`config.mk`:
```
export PLATFORM = asap7
export DESIGN_NAME = adc_window_gen
export DESIGN_NICKNAME = d
export VERILOG_FILES = /design/src/rtl/awake_bpm_pkg.sv /design/src/rtl/adc_fmt_conv.sv /design/src/rtl/adc_window_gen.sv
export SDC_FILE = /design/constraint.sdc
export NUM_CORES = 1
export LEC_CHECK = 0
export ABC_AREA = 1
export BUFFER_PORTS_ARGS = -buffer_cell BUFx2_ASAP7_75t_R
export CORE_MARGIN = 1
export CORE_UTILIZATION = 40
export CORNER = WC
export DETAILED_ROUTE_END_ITERATION = 10
export MAX_ROUTING_LAYER = M5
export PLACE_DENSITY = 0.65
export SYNTH_ARGS = -nofsm -noshare
export SYNTH_HDL_FRONTEND = slang
export SYNTH_SLANG_ARGS = --single-unit
```
`constraint.sdc`:
```
# times in ps, capacitances in fF
create_clock -name clk -period 950 [get_ports clk]
set_input_delay 95 -clock clk [delete_from_list [all_inputs] [get_ports clk]]
set_output_delay 95 -clock clk [all_outputs]
set_load 5 [all_outputs]
```
`src/rtl/awake_bpm_pkg.sv`:
```
// Shared constants, window FSM encoding and channel helpers for the BPM acquisition path.
package awake_bpm_pkg;

  localparam int unsigned ADC_BIT_WIDTH = 16;
  localparam int unsigned NUM_CH        = 4;
  localparam int unsigned DATA_WIDTH    = NUM_CH * ADC_BIT_WIDTH;

  typedef enum logic [1:0] {
    ST_IDLE   = 2'd0,
    ST_DELAY  = 2'd1,
    ST_WINDOW = 2'd2,
    ST_GAP    = 2'd3
  } win_state_e;

  function automatic logic [ADC_BIT_WIDTH-1:0] ch_slice(
    input logic [DATA_WIDTH-1:0] data,
    input int unsigned           ch
  );
    return data[ch*ADC_BIT_WIDTH +: ADC_BIT_WIDTH];
  endfunction

endpackage

```
`src/rtl/adc_fmt_conv.sv`:
```
// One ADC channel: registered offset-binary to two's-complement conversion (or plain register).
module adc_fmt_conv
  import awake_bpm_pkg::*;
#(
  parameter int unsigned W             = ADC_BIT_WIDTH,
  parameter bit          OFFSET_BINARY = 1'b1
) (
  input  logic         clk,
  input  logic         rst,
  input  logic [W-1:0] din,
  output logic [W-1:0] dout
);

  logic [W-1:0] dout_r;

  // Converted sample register, updated every clock regardless of framing.
  always_ff @(posedge clk) begin
    if (rst) begin
      dout_r <= '0;
    end else if (OFFSET_BINARY) begin
      dout_r <= {~din[W-1], din[W-2:0]};
    end else begin
      dout_r <= din;
    end
  end

  assign dout = dout_r;

endmodule

```
`src/rtl/adc_window_gen.sv`:
```
// Trigger-gated acquisition window generator: delay, framed window of LENGTH words, forced idle gap.
module adc_window_gen
  import awake_bpm_pkg::*;
#(
  parameter int unsigned CNT_WIDTH     = 16,
  parameter int unsigned MIN_GAP       = 4,
  parameter bit          OFFSET_BINARY = 1'b1
) (
  input  logic                  clk,
  input  logic                  rst,
  input  logic [DATA_WIDTH-1:0] adc_data,
  input  logic                  trig,
  input  logic                  arm,
  input  logic [CNT_WIDTH-1:0]  delay_cfg,
  input  logic [CNT_WIDTH-1:0]  length_cfg,
  output logic [DATA_WIDTH-1:0] dout,
  output logic                  dout_valid,
  output logic                  busy,
  output logic                  window_done,
  output logic [CNT_WIDTH-1:0]  frame_cnt,
  output logic [CNT_WIDTH-1:0]  trig_missed_cnt
);

  localparam logic [CNT_WIDTH-1:0] CNT_ZERO = '0;
  localparam logic [CNT_WIDTH-1:0] CNT_ONE  = CNT_WIDTH'(1);
  localparam logic [CNT_WIDTH-1:0] CNT_MAX  = '1;
  localparam logic [CNT_WIDTH-1:0] GAP_LAST = CNT_WIDTH'(MIN_GAP);

  win_state_e             state_r;
  logic [CNT_WIDTH-1:0]   cnt_r;
  logic [CNT_WIDTH-1:0]   dly_r;
  logic [CNT_WIDTH-1:0]   len_r;
  logic [CNT_WIDTH-1:0]   frame_cnt_r;
  logic [CNT_WIDTH-1:0]   trig_missed_r;
  logic                   trig_d_r;
  logic                   dout_valid_r;
  logic                   busy_r;
  logic                   window_done_r;
  logic                   trig_edge_s;
  logic [DATA_WIDTH-1:0]  dout_s;

  for (genvar ch = 0; ch < NUM_CH; ch++) begin : g_conv
    adc_fmt_conv #(
      .W             (ADC_BIT_WIDTH),
      .OFFSET_BINARY (OFFSET_BINARY)
    ) u_conv (
      .clk  (clk),
      .rst  (rst),
      .din  (ch_slice(adc_data, ch)),
      .dout (dout_s[ch*ADC_BIT_WIDTH +: ADC_BIT_WIDTH])
    );
  end

  // Trigger history for rising-edge detection; tracks trig even while disarmed.
  always_ff @(posedge clk) begin
    if (rst) begin
      trig_d_r <= 1'b0;
    end else begin
      trig_d_r <= trig;
    end
  end

  assign trig_edge_s = arm & trig & ~trig_d_r;

  // Window FSM with registered framing, status and counters.
  always_ff @(posedge clk) begin
    if (rst) begin
      state_r       <= ST_IDLE;
      cnt_r         <= CNT_ZERO;
      dly_r         <= CNT_ZERO;
      len_r         <= CNT_ZERO;
      frame_cnt_r   <= CNT_ZERO;
      trig_missed_r <= CNT_ZERO;
      dout_valid_r  <= 1'b0;
      busy_r        <= 1'b0;
      window_done_r <= 1'b0;
    end else begin
      dout_valid_r  <= 1'b0;
      window_done_r <= 1'b0;
      // Any armed edge outside IDLE is lost, including the one on the GAP exit cycle.
      if (trig_edge_s && (state_r != ST_IDLE) && (trig_missed_r != CNT_MAX)) begin
        trig_missed_r <= trig_missed_r + CNT_ONE;
      end else begin
        trig_missed_r <= trig_missed_r;
      end
      case (state_r)
        ST_IDLE: begin
          if (trig_edge_s) begin
            dly_r  <= delay_cfg;
            len_r  <= length_cfg;
            cnt_r  <= CNT_ZERO;
            busy_r <= 1'b1;
            if (length_cfg == CNT_ZERO) begin
              state_r       <= ST_GAP;
              window_done_r <= 1'b1;
              frame_cnt_r   <= frame_cnt_r + CNT_ONE;
            end else if (delay_cfg == CNT_ZERO) begin
              state_r <= ST_WINDOW;
            end else begin
              state_r <= ST_DELAY;
            end
          end else begin
            busy_r <= 1'b0;
          end
        end
        ST_DELAY: begin
          if (cnt_r == dly_r - CNT_ONE) begin
            cnt_r   <= CNT_ZERO;
            state_r <= ST_WINDOW;
          end else begin
            cnt_r <= cnt_r + CNT_ONE;
          end
        end
        ST_WINDOW: begin
          dout_valid_r <= 1'b1;
          if (cnt_r == len_r - CNT_ONE) begin
            window_done_r <= 1'b1;
            frame_cnt_r   <= frame_cnt_r + CNT_ONE;
            cnt_r         <= CNT_ZERO;
            state_r       <= ST_GAP;
          end else begin
            cnt_r <= cnt_r + CNT_ONE;
          end
        end
        ST_GAP: begin
          // GAP_LAST+1 cycles here: the last window word is shown, then MIN_GAP low cycles.
          if (cnt_r == GAP_LAST) begin
            cnt_r   <= CNT_ZERO;
            busy_r  <= 1'b0;
            state_r <= ST_IDLE;
          end else begin
            cnt_r <= cnt_r + CNT_ONE;
          end
        end
        default: begin
          cnt_r   <= CNT_ZERO;
          busy_r  <= 1'b0;
          state_r <= ST_IDLE;
        end
      endcase
    end
  end

  assign dout            = dout_s;
  assign dout_valid      = dout_valid_r;
  assign busy            = busy_r;
  assign window_done     = window_done_r;
  assign frame_cnt       = frame_cnt_r;
  assign trig_missed_cnt = trig_missed_r;

endmodule

```
==> summary.txt, run 1 <==
Outcome
  – Outcome: completed

Finish
  – Area delta synth->final: 22.66%
  – Diode count: 0
  – Fill cell count: 1442
  – Commonest non-fill, non-tap cell in the layout: BUFx2
  – Storage cell area: 43.74 um^2
  – Area of the multi-input gates: 61.82 um^2
  – Share of cells above drive strength 1: 43.19%
  – Final core occ: 50.31%
  – Most frequent cells in the layout: 285 x BUFx2, 153 x INVx1, 150 x DFFHQNx1
  – Final nets: 1300

Critical path
  – Required @ worst endpoint: 1048 ps
  – CP Launch Type: register
  – Worst reg2reg path startpoint: len_r[1]$_SDFFE_PP0P_
  – Worst R2R End: frame_cnt[7]$_SDFFE_PP0P_
  – CP arrival: 774 ps
  – Kind of critical path: reg2reg
  – Reg2Reg Depth: 12
  – CP Max Fanout: 10
  – Reg2Reg Setup Slack: 274 ps
  – Worst setup EP type: register

Yosys
  – Synth Instances: 946
  – Main combinational cell family by area after synthesis: simple AND/OR/NAND/NOR gates
  – Post-synthesis adder-cell area fraction: 0%
  – Synth warn: 1
  – Post-synthesis sequential area ratio: 37.45%
  – Mean Syn Cell Area: 0.1235 um^2
  – Synth unique cells: 30
  – Post-Syn Nets: 1046
  – Compound-cell area share of the yosys netlist: 15.97%
  – FF+latch count, synth: 150
  – Xor/xnor share of the synthesized area: 8.102%
  – Simple-Gate Fraction of Synth Area: 28.86%
  – Mapped cell area: 116.8 um^2

Timing
  – Final Hold Vio Count: 0
  – Tmin final: 676.0 ps
  – RSZ-0062 raised after global routing: no
  – Final period util: 71.16%
  – Clock skew: 9.651 ps
  – Fmax: 1479 MHz
  – Max-slew violations: 0
  – Worst-Margin Slew: 266.1 ps
  – Final setup vio count: 0
  – Relative slew margins: 16.84%
  – Total Neg Setup Slack: 0 ps

Floorplan
  – Initial Util: 41.01%
  – Core box area: 284.7 um^2
  – Die width: 19.09 um
  – Io pins: 199
  – Chip Height: 19.09 um
  – Number of cell rows: 62
  – Die Area: 364.3 um^2

Drt
  – Drt wl/cell: 1.746 um
  – DRT Wirelength: 2331 um
  – DRT M2 WL: 1043 um
  – Wire length on M3: 1028 um
  – Total vias in the final route: 7977
  – Residual DRC: 0
  – First DRT Iteration DRCs: 156
  – M4 Routed Length: 180 um
  – Routed Antenna Nets: 0
  – Pre-antenna DRT Iters: 4
  – Vias per cell: 5.975

Clocking
  – Clk slew on worst S/H paths: 23 ps
  – Post-CTS Setup Inserts: 0
  – Clk buf depth: 2
  – CTS resizes: 0
  – Worst-Skew Late Latency: 127 ps
  – CTS Sinks: 150
  – Post-CTS Hold Buffers: 69
  – CTS Buf Count: 17
  – Clk root buf: BUFx4
  – Htree depth: 4
  – CTS tree: done

Placed design
  – Port-buffer cells: 198
  – GP Congestion: 0.6069
  – Post-DP HPWL: 1759 um

Pwr
  – Worst ir drop on vdd: 1274 uV
  – P per Cell Area: 3426 nW/um^2
  – Static leakage: 1788 nW

Hold path
  – Hold depth: 2
  – Hold worst-path end: len_r[2]$_SDFFE_PP0P_
  – Hold Crit Class: in2reg
  – Hold Startpoint: length_cfg[2]

Global route
  – First-pass GRT wire length: 3755 um
  – All-Layer GR Usage: 10.38%
  – Largest net degree at the start of global routing: 61
  – Vias in the first global route: 7700
  – Grt total ovfl: 0

Run
  – Max_cap viols: 0
==> through the flow <==
step / power (mW) / cells / setup slack, ps / cell area [um^2] / hold slack (ps)
2_1_floorplan: 0.3337 / 946 / 376.7 / 116.8 / 75.73
3_3_place_gp: 0.3499 / 1222 / 278.4 / 131.1 / 78.40
3_5_place_dp: 0.3503 / 1222 / 269.6 / 131.1 / 79.33
4_1_cts: 0.4943 / 1321 / 269.3 / 142.2 / 3.148
5_1_grt: 0.5087 / 1335 / 238.7 / 143.2 / 0.01328
6_report: 0.4908 / 1335 / 274.0 / 143.2 / 8.994
==> area by class of cell <==
cell class                 count  share of cell area (%)
multi-input combinational    587                   43.16
sequential                   150                   30.53
timing repair buffer         287                   14.63
inverter                     157                   4.885
clock buffer                  21                   3.023
tap                          124                   2.524
clock inverter                 9                   1.252
==> layer usage <==
metal | GRT usage, % | share of wire (%)
M7 | - | 0
M6 | - | 0
M5 | 2.157 | 3.4
M4 | 2.547 | 7.7
M3 | 15.01 | 44
M2 | 19.27 | 45
==> logic make-up after synthesis <==
group	after synthesis
flops	150
compound gates	167
simple gates	361
xor+xnor	59
buf+inv	209
==> synthesized netlist by cell type <==
master,n,area share (%)
BUFx12f,1,0.22
NAND2x2,2,0.25
BUFx2,44,2.7
AO21x1,11,0.82
DFFHQNx1,150,37
OA211x2,16,1.6
AND2x4,1,0.12
NOR3x1,9,1.2
NAND2x1,137,10
BUFx4f,1,0.10
OR4x1,11,0.96
NOR2x2,2,0.25
OAI21x1,43,4.3
AOI211x1,1,0.15
AOI21x1,57,5.7
INVx2,1,0.050
NOR2x1,73,5.5
XOR2x2,52,7.1
OR3x1,9,0.67
AND5x1,2,0.20
BUFx6f,3,0.37
BUFx3,3,0.22
INVx5,1,0.087
AND4x1,6,0.52
NAND3x1,12,1.6
OA21x2,39,3.4
AND3x1,14,1.0
XNOR2x2,7,0.96
AND2x2,83,6.2
INVx1,155,5.8
==> flip-flops by register name (all words and copies together), names as in the netlist <==
signal	flops
g_conv.u_conv.dout	64
cnt_r	16
dly_r	16
frame_cnt	16
len_r	16
trig_missed_cnt	16
state_r	2
busy	1
dout_valid	1
trig_d_r	1
window_done	1
==> worst max-delay path by stage <==
| stage | from | end | slack (ps) | depth (start not counted) |
|---|---|---|---|---|
| 2_1_floorplan | cnt_r[5]$_SDFFE_PP0P_ | state_r[1]$_SDFFE_PP0P_ | 377 | 13 |
| 3_3_place_gp | len_r[1]$_SDFFE_PP0P_ | frame_cnt[0]$_SDFFE_PP0P_ | 278 | 12 |
| 3_5_place_dp | len_r[1]$_SDFFE_PP0P_ | frame_cnt[0]$_SDFFE_PP0P_ | 270 | 12 |
| 4_1_cts | len_r[1]$_SDFFE_PP0P_ | frame_cnt[5]$_SDFFE_PP0P_ | 269 | 12 |
| 5_1_grt | len_r[1]$_SDFFE_PP0P_ | frame_cnt[4]$_SDFFE_PP0P_ | 239 | 12 |
| 6_report | len_r[1]$_SDFFE_PP0P_ | frame_cnt[7]$_SDFFE_PP0P_ | 274 | 12 |
==> worst max-delay path, stage by stage (launching register included) <==
cell and delay, ps:
DFFHQNx1 129, NAND2x2 45, NOR2x2 43, NAND2x2 27
NOR2x2 22, XOR2x2 56, NOR2x1 19, OAI21x1 29
NOR3x1 39, OAI21x1 97, BUFx2 90, NAND2x1 26
AOI21x1 19
==> where the power goes <==
part           switching, mW  leakage (nW)  internal, mW
Combinational         0.0978          1270        0.0734
Clock                 0.0615           106        0.0798
Sequential            0.0126           407         0.164
(Power assumes the default switching activity.)
==> inputs of run 2 (changes only) <==
Settings changed: ABC_AREA 1 to 0.
Clock period 950 ps to 630 ps, I/O delays scaled along.
==> summary.txt, run 2 <==
Drt
  – DRT M2 WL: 1054 um (+1.1%)
  – M4 Routed Length: 262 um (+46%)
  – Residual DRC: 0 (unchanged)
  – Vias per cell: 6.236 (+4.4%)
  – Routed Antenna Nets: 0 (unchanged)
  – Wire length on M3: 1101 um (+7.1%)
  – Pre-antenna DRT Iters: 4 (unchanged)
  – Total vias in the final route: 8307 (+4.1%)
  – DRT Wirelength: 2461 um (+5.6%)
  – Drt wl/cell: 1.848 um (+5.8%)
  – First DRT Iteration DRCs: 118 (-24%)

Critical path
  – Required @ worst endpoint: 745 ps (-303 ps)
  – CP Max Fanout: 13 (+3)
  – Reg2Reg Depth: 9 (-3)
  – Worst R2R End: cnt_r[14]$_SDFFE_PP0P_
  – Reg2Reg Setup Slack: 14 ps (-260 ps)
  – Kind of critical path: reg2reg
  – CP arrival: 731 ps (-43 ps)
  – CP Launch Type: register
  – Worst setup EP type: register
  – Worst reg2reg path startpoint: len_r[0]$_SDFFE_PP0P_

Finish
  – Fill cell count: 1249 (-13%)
  – Most frequent cells in the layout: 405 x BUFx2, 150 x DFFHQNx1, 131 x INVx1
  – Commonest non-fill, non-tap cell in the layout: BUFx2
  – Share of cells above drive strength 1: 55.03% (+12 points)
  – Area delta synth->final: 31.02%
  – Final nets: 1300 (unchanged)
  – Diode count: 0 (unchanged)
  – Largest register FFs: 64 (unchanged)

Clocking
  – Clk root buf: BUFx4
  – Worst-Skew Late Latency: 125 ps (-2 ps)
  – CTS Sinks: 150 (unchanged)
  – Clk buf depth: 2 (unchanged)
  – CTS tree: done
  – CTS Buf Count: 17 (unchanged)
  – Clk slew on worst S/H paths: 27 ps (+3 ps)
  – Htree depth: 4 (unchanged)

Yosys
  – Top cell type by total area after synthesis: DFFHQNx1
  – FF+latch count, synth: 150 (unchanged)
  – Synth Instances: 859 (-9.2%)
  – Synth area leaders: DFFHQNx1 40%, AND2x2 6.6%, OA211x2 5.7%, BUFx2 5.4%, INVx1 5.3%
  – Post-synth top cells: 150 x DFFHQNx1, 132 x INVx1, 82 x AND2x2
  – Async set-reset flop share out of synthesis: 0% (unchanged)
  – Top FF cell, synth: DFFHQNx1
  – Mapped cell area: 108.2 um^2 (-7.3%)
  – Post-Syn Nets: 959 (-8.3%)
  – Mean Syn Cell Area: 0.1260 um^2 (+2.0%)
  – Post-synthesis sequential area ratio: 40.42% (+3.0 points)
  – Top-count cell post-synth: DFFHQNx1
  – Synth warn: 1 (unchanged)
  – Synth unique cells: 42 (+40%)
  – Post-synth top area share: 40.42% (+3.0 points)

Hold path
  – Hold worst-path end: dly_r[10]$_SDFFE_PP0P_
  – Hold Crit Class: in2reg
  – Hold Startpoint: delay_cfg[10]
  – Hold depth: 3 (+1)

Timing
  – Tmin final: 615.8 ps (-60.20 ps)
  – Relative slew margins: 23.87% (+7.0 points)
  – Fmax: 1624 MHz (+9.8%)
  – Hold Slack: 14.21 ps (+5.213 ps)
  – Max-slew violations: 0 (unchanged)
  – Final Hold Vio Count: 0 (unchanged)
  – Final setup vio count: 0 (unchanged)
  – RSZ-0062 raised after global routing: no
  – Final period util: 97.74% (+27 points)
  – Total Neg Setup Slack: 0 ps (unchanged)
  – Worst-Margin Slew: 243.6 ps (-22.51 ps)
  – Clock skew: 9.625 ps (-0.02575 ps)

Global route
  – Vias in the first global route: 7935 (+3.1%)
  – First-pass GRT wire length: 3883 um (+3.4%)
  – All-Layer GR Usage: 11.24% (+0.86 points)
  – Largest net degree at the start of global routing: 97 (+59%)
  – Grt total ovfl: 0 (unchanged)

Pwr
  – P per Cell Area: 4922 nW/um^2 (+44%)
  – Worst ir drop on vdd: 3032 uV (+140%)
  – Static leakage: 1849 nW (+3.4%)

Floorplan
  – Initial Util: 40.69% (-0.32 points)
  – Chip Height: 18.45 um (-3.3%)
  – Die width: 18.45 um (-3.3%)
  – Core box area: 265.9 um^2 (-6.6%)
  – Io pins: 199 (unchanged)
  – Die Area: 340.3 um^2 (-6.6%)
  – Number of cell rows: 60 (-3.2%)

Outcome
  – Outcome: completed

Placed design
  – GP Congestion: 0.6026 (-0.71%)
  – Port-buffer cells: 198 (unchanged)
  – Post-DP HPWL: 1725 um (-2.0%)

Run
  – Max_cap viols: 0 (unchanged)
[run 2: kinds of logic after synthesis]
kind of cell / share of synthesized area (%)
xor gates and xnor gates: 5.942
DFF: 40.42
AOI/OAI and AO/OA: 14.40
buffers and inverters: 11.88
and+or+nand+nor: 27.35
[run 2: layer usage]
metal | GRT usage, % | share of wire [%] | up-vias
M3 | 16.40 | 45 | 461
M1 | - | - | 3468
M7 | - | 0 | -
M4 | 2.407 | 11 | 55
M5 | 1.826 | 1.7 | 0
M6 | - | 0 | 0
M2 | 21.62 | 43 | 4323
[run 2: worst max path at each step]
stage,startpoint,to,cells past startpoint
after global placement,len_r[3]$_SDFFE_PP0P_,cnt_r[11]$_SDFFE_PP0P_,9
after detailed placement,len_r[3]$_SDFFE_PP0P_,cnt_r[11]$_SDFFE_PP0P_,9
after CTS,len_r[3]$_SDFFE_PP0P_,frame_cnt[9]$_SDFFE_PP0P_,10
after global routing,dly_r[0]$_SDFFE_PP0P_,cnt_r[14]$_SDFFE_PP0P_,9
final,len_r[0]$_SDFFE_PP0P_,cnt_r[14]$_SDFFE_PP0P_,9
after floorplan,len_r[3]$_SDFFE_PP0P_,frame_cnt[6]$_SDFFE_PP0P_,10
[run 2: repair_timing]
action                                  4_1_cts  5_1_grt
pin swaps                                     1        1
setup buffers                                 2        2
endpoints found under the hold margin        97        0
gates resized for setup                       0        1
endpoints found under the setup margin        2       16
hold buffers                                166        0
[run 2: cell type report]
cell class	instances	area, um^2	share of cell area (%)
well taps	120	3.499	2.468
clock inverters	13	3.135	2.211
clock buffers	18	3.805	2.684
inverters	132	5.817	4.103
multi-input cells	488	51.61	36.40
repair buffers	411	30.17	21.28
flip-flops and latches	150	43.74	30.85
[run 2: critical path: stages (launching register included)]
cell      delay [ps]
DFFHQNx1          85
AND5x2            77
BUFx3             42
AOI21x1           15
OR4x1             65
OR4x1             69
OR5x1             76
AO22x2            64
OA211x2           69
AO21x2            41
[run 2: power breakdown]
group | switching [mW] | leakage (nW) | internal (mW) | total, mW
Combinational | 0.107 | 1340 | 0.116 | 0.224
Clock | 0.103 | 106 | 0.113 | 0.215
Sequential | 0.0126 | 406 | 0.246 | 0.259
[run 2: metrics by stage]
| step | utilization (%) | instances | area [um^2] | setup slack, ps | total power, mW |
|---|---|---|---|---|---|
| 2_1_floorplan | - | 859 | 108.2 | 10.33 | 0.4485 |
| 3_3_place_gp | 46.03 | 1131 | 122.4 | 15.80 | 0.4691 |
| 3_5_place_dp | 46.03 | 1131 | 122.4 | 8.418 | 0.4702 |
| 4_1_cts | 53.25 | 1330 | 141.6 | 3.673 | 0.6982 |
| 5_1_grt | 53.31 | 1332 | 141.8 | 0.04985 | 0.7202 |
| 6_report | 53.31 | 1332 | 141.8 | 14.21 | 0.6979 |
==> inputs of run 3 (changes only) <==
Settings changed: PLACE_DENSITY 0.65 to 0.68.
Clock period 630 ps to 540 ps, I/O delays scaled along.
==> summary.txt, run 3 (synthesized netlist as in run 2, its figures left out) <==
Outcome
  – Outcome: finished, violations left
  – Failing checks: setup timing

Drt
  – Pre-antenna DRT Iters: 4 (unchanged)
  – Total vias in the final route: 8790 (+5.8%)
  – Residual DRC: 0 (unchanged)
  – Drt wl/cell: 1.775 um (-3.9%)
  – Routed Antenna Nets: 0 (unchanged)
  – DRT Wirelength: 2533 um (+2.9%)
  – First DRT Iteration DRCs: 136 (+15%)
  – Vias per cell: 6.160 (-1.2%)

Critical path
  – Reg2Reg Depth: 8 (-1)
  – CP Launch Type: register
  – Worst setup EP type: register
  – Crit-path max cell delay: 86 ps (+2 ps)
  – Worst reg2reg path startpoint: len_r[0]$_SDFFE_PP0P_
  – Crit path max-delay family: simple AND/OR/NAND/NOR gates
  – Reg2Reg Setup Slack: -64 ps (-78 ps)
  – CP arrival: 719 ps (-12 ps)
  – Worst-path cell chain: AND5x2 > AND4x2 > XNOR2x2 > OR4x1 > OR5x1 > AO22x2 > OA211x2 > AO21x2
  – CP Max Fanout: 7 (-6)
  – Worst path slowest cell: DFFHQNx1
  – Required @ worst endpoint: 655 ps (-90 ps)
  – Worst R2R End: cnt_r[10]$_SDFFE_PP0P_
  – Worst path bufs/invs: 0 (-1)
  – Levels on crit path: 8 (-1)
  – Kind of critical path: reg2reg

Finish
  – Commonest non-fill, non-tap cell in the layout: BUFx2
  – Cell area after layout: 151.1 um^2 (+6.6%)
  – Largest register FFs: 64 (unchanged)
  – Most frequent cells in the layout: 475 x BUFx2, 150 x DFFHQNx1, 130 x INVx1
  – Post-Layout Cell Count: 1427 (+7.1%)
  – Diode count: 0 (unchanged)
  – Area delta synth->final: 39.60%
  – Final nets: 1394 (+7.2%)
  – Share of cells above drive strength 1: 58.76% (+3.7 points)

Timing
  – Fmax: 1656 MHz (+2.0%)
  – Tmin final: 604.0 ps (-11.83 ps)
  – Worst-Margin Slew: 189.9 ps (-53.66 ps)
  – Max-slew violations: 0 (unchanged)
  – RSZ-0062 raised after global routing: yes
  – Total Neg Setup Slack: -1531 ps (-1531 ps)
  – Final Hold Vio Count: 0 (unchanged)
  – Hold Slack: 6.014 ps (-8.193 ps)
  – Relative slew margins: 40.64% (+17 points)
  – Worst setup margin: -63.95 ps (-78.17 ps)
  – Final period util: 111.8% (+14 points)
  – Final setup vio count: 34 (+34)
  – Clock skew: 10.07 ps (+0.4435 ps)

Floorplan
  – Number of cell rows: 60 (unchanged)
  – Die Area: 340.3 um^2 (unchanged)
  – Initial Util: 40.69% (unchanged)
  – Die width: 18.45 um (unchanged)
  – Core box area: 265.9 um^2 (unchanged)
  – Io pins: 199 (unchanged)
  – Chip Height: 18.45 um (unchanged)

Run
  – Max_cap viols: 0 (unchanged)

Pwr
  – Worst ir drop on vdd: 3199 uV (+5.5%)
  – Tot Pwr: 0.8620 mW (+24%)
  – Static leakage: 2037 nW (+10%)
  – P per Cell Area: 5706 nW/um^2 (+16%)

Global route
  – Grt total ovfl: 0 (unchanged)
  – All-Layer GR Usage: 11.60% (+0.36 points)
  – Largest net degree at the start of global routing: 66 (-32%)
  – First-pass GRT wire length: 4016 um (+3.4%)
  – Vias in the first global route: 8219 (+3.6%)

Hold path
  – Hold Crit Class: in2reg
  – Hold Startpoint: length_cfg[12]
  – Hold worst-path end: len_r[12]$_SDFFE_PP0P_
  – Hold depth: 3 (unchanged)

Placed design
  – Dpl cells: 1197 (+5.8%)
  – Post-DP HPWL: 1770 um (+2.6%)
  – GP Congestion: 0.6304 (+4.6%)
  – Port-buffer cells: 198 (unchanged)
  – Post-placement cell area: 127.9 um^2 (+4.5%)

Clocking
  – CTS tree: done
  – CTS Sinks: 150 (unchanged)
  – Clk buf depth: 2 (unchanged)
  – Clk root buf: BUFx4
  – CTS Buf Count: 17 (unchanged)
  – Htree depth: 4 (unchanged)
  – Worst-Skew Late Latency: 126 ps (about the same)
  – Clk slew on worst S/H paths: 28 ps (about the same)
-- run 3: cell types whose count changed in the layout (fill, tap and decap cells not counted), sizes merged --
cell	delta
AO22	+1
BUF	+93
CKINVDC	+3
INV	-2
-- run 3: final cells by class --
class	count	area, um^2
fillers	1261	114.9
multi-input cells	489	52.01
flip-flops and latches	150	43.74
repair buffers	504	38.04
inverters	132	5.832
clock inverters	14	4.141
clock buffers	18	3.805
well taps	120	3.499
-- run 3: worst max path at each step --
| stage | slack, ps | to | start |
|---|---|---|---|
| 4_1_cts | -58 | cnt_r[14]$_SDFFE_PP0P_ | len_r[3]$_SDFFE_PP0P_ |
| 5_1_grt | -73 | cnt_r[10]$_SDFFE_PP0P_ | len_r[0]$_SDFFE_PP0P_ |
| 2_1_floorplan | -69 | frame_cnt[6]$_SDFFE_PP0P_ | len_r[2]$_SDFFE_PP0P_ |
| 3_3_place_gp | -46 | cnt_r[10]$_SDFFE_PP0P_ | len_r[4]$_SDFFE_PP0P_ |
| 3_5_place_dp | -53 | cnt_r[11]$_SDFFE_PP0P_ | len_r[4]$_SDFFE_PP0P_ |
| 6_report | -64 | cnt_r[10]$_SDFFE_PP0P_ | len_r[0]$_SDFFE_PP0P_ |
-- run 3: layer usage --
| layer | up-vias | GRT usage (%) | routed length [um] | part of all wire [%] |
|---|---|---|---|---|
| M1 | 3658 | - | - | - |
| M2 | 4580 | 21.60 | 1043 | 41 |
| M3 | 477 | 17.56 | 1177 | 46 |
| M4 | 75 | 2.338 | 246 | 9.7 |
| M5 | 0 | 1.967 | 65 | 2.6 |
| M6 | 0 | - | 0 | 0 |
| M7 | - | - | 0 | 0 |
-- run 3: worst register-to-register path: cells and delay by family (launching register included) --
family                    cells  stage delay [ps]
and+or+nand+nor               4              285
AOI/OAI and AO/OA             3              165
DFF                           1               86
xor gates and xnor gates      1               57
-- run 3: metrics by stage --
step	worst slack, ps	utilization, %
after floorplan	-68.75	-
after detailed placement	-52.51	48.09
after global placement	-45.86	48.09
after CTS	-57.74	56.13
after global routing	-72.64	56.80
final	-63.95	56.80
-- run 3: timing repair --
action | CTS | global route
endpoints found under the setup margin | 34 | 37
gates cloned | 2 | 0
gates resized for setup | 19 | 2
pin swaps | 22 | 15
hold buffers | 166 | 22
hold endpoints to repair | 97 | 22
setup buffers | 5 | 4
-- run 3: power by group --
part           switching, mW  internal (mW)
clock                  0.133          0.137
sequential            0.0128          0.286
combinational          0.134          0.157
